===== src/rtl/jpeg_pkg.sv =====
// Shared JPEG constants: coefficient width, block size and the zigzag scan table.
// No logic, so no latency or backpressure of its own.
// Also used by the inverse scan stage, which walks the same table the other way.
package jpeg_pkg;

  localparam int COEF_W   = 11;
  localparam int BLK_SIZE = 64;
  localparam int IDX_W    = 6;

  // Zigzag position -> raster position inside an 8x8 block.
  localparam logic [5:0] ZZ [BLK_SIZE] = '{
    6'd0,  6'd1,  6'd8,  6'd16, 6'd9,  6'd2,  6'd3,  6'd10,
    6'd17, 6'd24, 6'd32, 6'd25, 6'd18, 6'd11, 6'd4,  6'd5,
    6'd12, 6'd19, 6'd26, 6'd33, 6'd40, 6'd48, 6'd41, 6'd34,
    6'd27, 6'd20, 6'd13, 6'd6,  6'd7,  6'd14, 6'd21, 6'd28,
    6'd35, 6'd42, 6'd49, 6'd56, 6'd57, 6'd50, 6'd43, 6'd36,
    6'd29, 6'd22, 6'd15, 6'd23, 6'd30, 6'd37, 6'd44, 6'd51,
    6'd58, 6'd59, 6'd52, 6'd45, 6'd38, 6'd31, 6'd39, 6'd46,
    6'd53, 6'd60, 6'd61, 6'd54, 6'd47, 6'd55, 6'd62, 6'd63
  };

  // Raster address of the coefficient emitted at zigzag position idx.
  function automatic logic [5:0] zz_addr(input logic [5:0] idx);
    return ZZ[idx];
  endfunction

endpackage


===== src/rtl/coef_bank.sv =====
// One 8x8 coefficient bank: simple dual-port RAM, one write port, one registered read port.
// Latency: read data appears one clock after re_i; write visible to reads on the next clock.
// Backpressure: the read register holds its value while re_i is low.
module coef_bank #(
  parameter int W     = 11,
  parameter int DEPTH = 64,
  parameter int AW    = 6
) (
  input  logic          clk,
  input  logic          rst,
  input  logic          we_i,
  input  logic [AW-1:0] waddr_i,
  input  logic [W-1:0]  wdata_i,
  input  logic          re_i,
  input  logic [AW-1:0] raddr_i,
  output logic [W-1:0]  rdata_o
);

  logic [W-1:0] mem_q [DEPTH];
  logic [W-1:0] rdata_q;

  // Storage array: never reset, a block is always fully written before it is read.
  always_ff @(posedge clk) begin
    if (we_i) begin
      mem_q[waddr_i] <= wdata_i;
    end
  end

  // Read register: doubles as the output data register of the buffer, so it resets to zero.
  always_ff @(posedge clk or posedge rst) begin
    if (rst) begin
      rdata_q <= '0;
    end else if (re_i) begin
      rdata_q <= mem_q[raddr_i];
    end
  end

  assign rdata_o = rdata_q;

endmodule


===== src/rtl/zigzag_buffer.sv =====
// Raster-to-zigzag reorder of 8x8 quantized coefficient blocks using two ping-pong banks.
// Latency: first zigzag output valid one clock after the 64th raster input is accepted.
// Backpressure: rdy_out drops while both banks hold unissued blocks; out/last hold while !rdy_in.
module zigzag_buffer #(
  parameter int COEF_W   = jpeg_pkg::COEF_W,
  parameter int BLK_SIZE = jpeg_pkg::BLK_SIZE
) (
  input  logic              clk,
  input  logic              rst,
  input  logic              ena_in,
  output logic              rdy_out,
  input  logic [COEF_W-1:0] in,
  output logic              ena_out,
  input  logic              rdy_in,
  output logic [COEF_W-1:0] out,
  output logic              last
);

  localparam int IDX_W = jpeg_pkg::IDX_W;
  localparam logic [IDX_W-1:0] LAST_IDX = IDX_W'(BLK_SIZE - 1);

  // Write side state
  logic [IDX_W-1:0] wr_idx_q, wr_idx_d;
  logic             wr_bank_q, wr_bank_d;
  // Bank occupancy: set when a block is completely written, cleared when its last entry is issued
  logic [1:0]       full_q, full_d;
  // Read side state
  logic [IDX_W-1:0] rd_idx_q, rd_idx_d;
  logic             rd_bank_q, rd_bank_d;
  // Output register state; the data itself lives in the bank read registers
  logic             vld_q, vld_d;
  logic             last_q, last_d;
  logic             sel_q, sel_d;

  logic             wr_fire;
  logic             rd_load;
  logic [1:0]       bank_we;
  logic [1:0]       bank_re;
  logic [IDX_W-1:0] rd_addr;
  logic [COEF_W-1:0] bank_rdata [2];

  assign rdy_out = ~full_q[wr_bank_q];
  assign wr_fire = ena_in & rdy_out;
  // The output register refills when it is empty or being consumed this edge.
  assign rd_load = (~vld_q | rdy_in) & full_q[rd_bank_q];
  assign rd_addr = jpeg_pkg::zz_addr(rd_idx_q);

  assign bank_we = {wr_fire & wr_bank_q, wr_fire & ~wr_bank_q};
  assign bank_re = {rd_load & rd_bank_q, rd_load & ~rd_bank_q};

  // Next-state for both counters, bank pointers, full flags and output flags.
  always_comb begin
    wr_idx_d  = wr_idx_q;
    wr_bank_d = wr_bank_q;
    full_d    = full_q;
    rd_idx_d  = rd_idx_q;
    rd_bank_d = rd_bank_q;
    vld_d     = vld_q;
    last_d    = last_q;
    sel_d     = sel_q;

    if (wr_fire) begin
      if (wr_idx_q == LAST_IDX) begin
        wr_idx_d          = '0;
        full_d[wr_bank_q] = 1'b1;
        wr_bank_d         = ~wr_bank_q;
      end else begin
        wr_idx_d = wr_idx_q + IDX_W'(1);
      end
    end

    // Set and clear always target different banks: a write needs the bank empty, an issue needs it full.
    if (rd_load) begin
      vld_d  = 1'b1;
      last_d = (rd_idx_q == LAST_IDX);
      sel_d  = rd_bank_q;
      if (rd_idx_q == LAST_IDX) begin
        rd_idx_d          = '0;
        full_d[rd_bank_q] = 1'b0;
        rd_bank_d         = ~rd_bank_q;
      end else begin
        rd_idx_d = rd_idx_q + IDX_W'(1);
      end
    end else if (rdy_in) begin
      vld_d  = 1'b0;
      last_d = 1'b0;
    end
  end

  // State registers; reset discards any partial or complete block.
  always_ff @(posedge clk or posedge rst) begin
    if (rst) begin
      wr_idx_q  <= '0;
      wr_bank_q <= 1'b0;
      full_q    <= 2'b00;
      rd_idx_q  <= '0;
      rd_bank_q <= 1'b0;
      vld_q     <= 1'b0;
      last_q    <= 1'b0;
      sel_q     <= 1'b0;
    end else begin
      wr_idx_q  <= wr_idx_d;
      wr_bank_q <= wr_bank_d;
      full_q    <= full_d;
      rd_idx_q  <= rd_idx_d;
      rd_bank_q <= rd_bank_d;
      vld_q     <= vld_d;
      last_q    <= last_d;
      sel_q     <= sel_d;
    end
  end

  for (genvar b = 0; b < 2; b++) begin : g_bank
    coef_bank #(
      .W     (COEF_W),
      .DEPTH (BLK_SIZE),
      .AW    (IDX_W)
    ) u_bank (
      .clk     (clk),
      .rst     (rst),
      .we_i    (bank_we[b]),
      .waddr_i (wr_idx_q),
      .wdata_i (in),
      .re_i    (bank_re[b]),
      .raddr_i (rd_addr),
      .rdata_o (bank_rdata[b])
    );
  end

  // Only the bank that was last read updates its read register, so the selected word stays put under backpressure.
  assign out     = bank_rdata[sel_q];
  assign ena_out = vld_q;
  assign last    = last_q;

endmodule


===== config.mk =====
export PLATFORM = asap7
export DESIGN_NAME = zigzag_buffer
export DESIGN_NICKNAME = d
export VERILOG_FILES = /design/src/rtl/jpeg_pkg.sv /design/src/rtl/coef_bank.sv /design/src/rtl/zigzag_buffer.sv
export SDC_FILE = /design/constraint.sdc
export NUM_CORES = 2
export LEC_CHECK = 0
export ABC_AREA = 1
export BUFFER_PORTS_ARGS = -buffer_cell BUFx3_ASAP7_75t_R
export CAP_MARGIN = 20
export CORE_MARGIN = 1
export CORE_UTILIZATION = 30
export CORNER = BC
export DETAILED_ROUTE_END_ITERATION = 7
export PLACE_DENSITY = 0.54
export SYNTH_ARGS = -nofsm -noshare
export SYNTH_HDL_FRONTEND = slang
export SYNTH_SLANG_ARGS = --single-unit

===== constraint.sdc =====
# times in ps, capacitances in fF
create_clock -name clk -period 290 [get_ports clk]
set_input_delay 58 -clock clk [delete_from_list [all_inputs] [get_ports clk]]
set_output_delay 58 -clock clk [all_outputs]
set_load 2 [all_outputs]

# Yosys cells after proc, flatten, opt, wreduce, memory -nomap -nowiden
# Memories as Yosys holds them, arrays and structs flattened. A register that Yosys moved wholly into a read port is not among the register bits.
# Index checks and enable logic that the tools add are counted.
dict set report classes {
  add_sub_neg 2
  magnitude_cmp 6
  eq_ne 2
  muxes 26
  bitwise_logic 16
  reduce_logical 5
}
# op count
set ops {}
lappend ops {{$mux 11} 3}
lappend ops {{$mux 6} 4}
lappend ops {{$mux 1} 13}
lappend ops {{$add 6x1->6 const B} 2}
lappend ops {{$eq 6x6->1 const B} 2}
lappend ops {{$mux 2} 4}
lappend ops {{$ge 7x7->1 const B} 1}
lappend ops {{$not 6->7} 1}
lappend ops {{$and 1x1->1} 6}
lappend ops {{$lt 1x2->1 const B} 2}
lappend ops {{$not 1->1} 4}
lappend ops {{$reduce_and 2->1} 2}
lappend ops {{$and 2x2->2} 1}
lappend ops {{$demux 1 s1} 2}
lappend ops {{$ge 1x1->1 const B} 2}
lappend ops {{$ge 2x2->1 const B} 1}
lappend ops {{$logic_and 1x1->1} 2}
lappend ops {{$not 1->2} 1}
lappend ops {{$not 2->2} 1}
lappend ops {{$or 2x2->2} 1}
lappend ops {{$reduce_bool 2->1} 1}
lappend ops {{$or 1x1->1} 1}
dict set report totals {
  regBits 19
  mem_bits_rw 1408
  romBits 384
  inputBits 15
  elab_cells 68
  memories 3
}
# memory depth word_bits read_ports rd_ports_with_merged_regs wr line_no
set memory_table {}
lappend memory_table {{g_bank[0].u_bank.mem_q} 64 11 1 1 1 coef_bank.sv:19} ;# logic [W-1:0] mem_q [DEPTH];
lappend memory_table {{g_bank[1].u_bank.mem_q} 64 11 1 1 1 coef_bank.sv:19}
lappend memory_table {{(name not given)} 64 6 1 0 0 jpeg_pkg.sv:24} ;# return ZZ[idx];

# Depth between registers and ports, before layout
dict set report depth {
  ltp_word 10
  depth_mapped 19
}

# Modules after synthesis
# Synthesis repeated with hierarchy kept, for this count alone.
dict set report hier_totals {
  cells_unflattened 8859
  area_unflattened_um2 1074.488
}
# mod n_inst cells_each area_per_inst_um2 seq_area_each_um2
set by_module_without_submodules {}
lappend by_module_without_submodules {coef_bank 2 4311 523.247 209.456}
lappend by_module_without_submodules {zigzag_buffer 1 237 27.994 7.203}

# Least setup slack after synthesis
# OpenSTA, ideal clock, no wires.
dict set report synth_path {
  path_kind {flip-flop to flip-flop}
  from {register rd_idx_q[0]}
  to {register g_bank[0].u_bank.rdata_q[0], read port of g_bank[0].u_bank.mem_q}
  setup_ps 15.1
  arrival_time_ps 300.2
  slack_ps -25.3
  path_stages_with_launch 17
  synth_period_minus_slack_ps 315.3
  path_cell_list {DFFASRHQNx1 -> BUFx3 -> XNOR2x2 -> OAI21x1 -> AOI21x1 -> NAND2x2 -> NAND2x2 -> BUFx3 -> BUFx3 -> BUFx2 -> AOI21x1 -> OAI21x1 -> AOI21x1 -> NOR2x1 -> OAI21x1 -> AOI21x1 -> AOI21x1}
}
dict set report synth_via {
  elab_chain_len 4
}
# item line_no
set synth_lines {}
lappend synth_lines {{start: declaration} zigzag_buffer.sv:28} ;# logic [IDX_W-1:0] rd_idx_q, rd_idx_d;
lappend synth_lines {{start signal: assignment} zigzag_buffer.sv:105} ;# rd_idx_q <= rd_idx_d;
lappend synth_lines {{$not 6->7 (not written as such)} jpeg_pkg.sv:24}
lappend synth_lines {{$mem_v2 64x6} -}
lappend synth_lines {{$mux 6 (not written as such) (2 in a row)} jpeg_pkg.sv:24}
lappend synth_lines {{end: declaration} coef_bank.sv:20} ;# logic [W-1:0] rdata_q;
# Every way passes these cells. The select of a mux whose other input is x is not followed.
# A chain may end at the register's enable or synchronous reset.

# Worst setup path after layout
dict set report layout_path {
  from {register rd_idx_q[2]}
  to {register g_bank[1].u_bank.rdata_q[3], read port of g_bank[1].u_bank.mem_q}
}
dict set report layout_via {
  elab_chain_len 4
}
# item line_no
set layout_lines {}
lappend layout_lines {{$not 6->7 (not written as such)} jpeg_pkg.sv:24}
lappend layout_lines {{$mem_v2 64x6} -}
lappend layout_lines {{$mux 6 (not written as such) (2 in a row)} jpeg_pkg.sv:24}
lappend layout_lines {{end: declaration} coef_bank.sv:20}
# Every way passes these cells. The select of a mux whose other input is x is not followed.

==> out/results.ini <==
[run_status]
outcome = finished, violations left
violations = setup timing

[cts]
clock_path_buffers = 3
htree_levels = 3
numCtsBuffers = 80
insertion_delay_ps = 88
cts_tree = done
cts_root_buf = BUFx16f
clock_sinks = 1449
clk_pin_slew_ps = 16

[timing]
layout_setup_ws_ps = -70.10
finalSetupViolations = 22
rsz0062_at_grt = true
tightest_slew_ps = 186.2
hold_viol = 0
fmax_ghz = 2.777
finalClockSkew_ps = 12.16
drv_slew = 0
min_period_ps = 360.1
max_slew_margin_pct = 41.83
period_share_pct = 124.2

[yosys]
yosysWarningCount = 1
yosysSeqAreaShare_pct = 38.95
syn_inst = 8686
ys_types = 33
syn_area_um2 = 1094
synth_seq_cells = 1449
syn_area_per_cell_um2 = 0.1259

[global_routing]
overflow = 0
grt_pass1_vias = 64480
grt_use_total_pct = 8.382
grt_pass1_wl_um = 40500
grt_max_degree = 59

[detailed_routing]
vias = 73890
avgRoutedWirePerCell_um = 2.943
drt_iter0_drc = 1249
vias_per_cell = 7.758
drt_pass1_iterations = 4
drc_errors = 0
wirelength_um = 28030
ant_nets = 0

[floorplanning]
die_area_um2 = 3892
core_um2 = 3632
ios = 29
initial_core_util_pct = 30.12
rows = 223
die_h_um = 62.39
die_w_um = 62.39

[worst_setup_path]
cp-start-kind = flop
r2r_setup_slack_ps = -70
rr_endpoint = g_bank[1].u_bank.rdata_o[3]
crit_arrival_ps = 432
ff2ff_path_depth = 19
crit_type = reg2reg
r2r-start = rd_idx_q[2]
crit_path_end_kind = flop
path_max_fanout = 16
required_ps = 362

[place]
hpwlAfterDp_um = 19510
pre_cts_slack_ps = -82.78
place_inst = 9302
portBuffers = 28
gp_congestion = 0.5813

[run]
maxCapViolCount = 0

[min_path]
hp-class = in2reg
hold_path.startpoint = in[5]
holdPathStages = 3
whs_endpoint = g_bank[1].u_bank.mem_q[8][5]

[layout]
final_nets = 8802
fin_util_pct = 33.07
antenna_cells = 0
layout-drive-gt1-share_pct = 12.01
area_growth_pct = 9.772
fin_cells = 9524

[metrics by stage]
stage          cell area, um2  setup TNS (ps)  hold slack (ps)
2_1_floorplan            1103          -165.5            42.55
3_3_place_gp             1135           -1840            45.18
3_5_place_dp             1135           -1668            45.79
4_1_cts                  1191           -1368           0.1105
5_1_grt                  1201           -1730            13.19
6_report                 1201           -1394            19.53
[per-layer routing]
metal	wire length (um)	GRT usage, %
M2	12110	21.38
M3	13500	16.93
M4	1951	1.239
M5	472	1.081
M6	0	0
M7	0	0
[flip-flops by register name, indices dropped and copies added, names as in the netlist]
register               count
g_bank.u_bank.mem_q     1408
full_q                     2
rd_idx_q                   6
wr_bank_q                  1
g_bank.u_bank.rdata_o     22
rd_bank_q                  1
wr_idx_q                   6
last                       1
sel_q                      1
ena_out                    1
[Yosys cell counts]
library cell	n	share of area, %
AND2x2	16	0.13
AND3x1	20	0.16
AO21x1	1424	11
AO221x1	2	0.027
AO32x1	4	0.043
AOI211x1	44	0.70
AOI21x1	611	6.5
AOI22x1	3	0.040
BUFx2	706	4.7
BUFx3	62	0.50
BUFx4	15	0.14
BUFx4f	2	0.021
BUFx5	12	0.13
BUFx6f	4	0.053
DFFASRHQNx1	41	1.4
DFFHQNx1	1408	38
INVx1	485	1.9
INVx2	2	0.011
INVx3	2	0.013
NAND2x1	102	0.82
NAND2x2	2	0.027
NAND3x1	179	2.6
NOR2x1	2517	20
NOR2x2	1	0.013
NOR3x1	1	0.015
OA211x2	3	0.032
OA21x2	17	0.16
OA22x2	1	0.013
OAI21x1	983	10
OR4x1	1	0.0093
TIEHIx1	1	0.0040
XNOR2x2	3	0.044
XOR2x2	12	0.18
[placed cells by master (no fill, tap or decap), types with 3 or more instances in the layout]
cell type / synthesis / final
TIEHIx1: 1 / 41
INVx1: 485 / 479
NOR2x1: 2517 / 2469
XOR2x2: 12 / 12
AO21x2: 0 / 11
BUFx24: 0 / 94
NAND3x1: 179 / 171
AOI21x1: 611 / 611
XNOR2x2: 3 / 3
BUFx12f: 0 / 44
BUFx2: 706 / 24
DFFHQNx1: 1408 / 1408
OA21x2: 17 / 17
AND3x1: 20 / 20
INVx5: 0 / 5
INVx2: 2 / 5
AO32x1: 4 / 4
NAND2x1: 102 / 99
BUFx12: 0 / 10
AO21x1: 1424 / 1413
INVx3: 2 / 15
NAND3x2: 0 / 8
BUFx6f: 4 / 272
NOR2x2: 1 / 49
AOI22x1: 3 / 3
INVx8: 0 / 3
NAND2x2: 2 / 5
INVx6: 0 / 4
BUFx16f: 0 / 5
OAI21x1: 983 / 983
AOI211x1: 44 / 44
BUFx3: 62 / 425
BUFx4f: 2 / 22
DFFASRHQNx1: 41 / 41
AND2x2: 16 / 16
OA211x2: 3 / 3
[critical path: stages (launching register included)]
cell and delay (ps):
DFFASRHQNx1 46, BUFx6f 19, BUFx6f 14, AOI21x1 10, OAI21x1 13, BUFx3 17, NAND3x2 13, NAND2x2 9
BUFx6f 14, NAND2x2 11, BUFx6f 17, BUFx12f 19, BUFx12f 17, NOR2x2 11, OAI21x1 12, AOI21x1 12
OAI21x1 20, AOI21x1 13, OAI21x1 18, AOI21x1 11
[kinds of logic after synthesis]
family | Yosys count | synth area share [%]
buffers and inverters | 1290 | 7.506
and+or+nand+nor | 2839 | 23.92
xor gates and xnor gates | 15 | 0.2199
DFF | 1449 | 38.95
other | 1 | 0.003998
AOI/OAI and AO/OA | 3092 | 29.40
[worst max-delay path by stage]
| stage | start | endpoint | depth (start not counted) |
|---|---|---|---|
| after CTS | rd_idx_q[0] | g_bank[1].u_bank.rdata_o[8] | 17 |
| after global placement | rd_idx_q[2] | g_bank[1].u_bank.rdata_o[3] | 17 |
| final | rd_idx_q[2] | g_bank[1].u_bank.rdata_o[3] | 19 |
| after detailed placement | rd_idx_q[2] | g_bank[1].u_bank.rdata_o[3] | 17 |
| after floorplan | rd_idx_q[1] | g_bank[0].u_bank.rdata_o[10] | 16 |
| after global routing | rd_idx_q[0] | g_bank[1].u_bank.rdata_o[2] | 18 |
[layout make-up]
class | instances | area [um2]
multi-input combinational | 5946 | 589.9
timing repair buffer | 780 | 95.16
inverter | 489 | 21.64
clock inverter | 27 | 3.339
sequential | 1449 | 426.1
tap | 671 | 19.57
fill | 16040 | 2431
tie | 41 | 1.793
clock buffer | 121 | 43.38
[what timing repair did]
item	CTS	global route
setup buffers	22	25
hold buffers	15	0
pin swaps	48	85
setup endpoints to repair	33	31
endpoints found under the hold margin	32	0
gates cloned	5	8
gates resized for setup	104	85
Power is not shown: default switching activity piles up to over one toggle a cycle in this logic, so the estimate is an artifact.
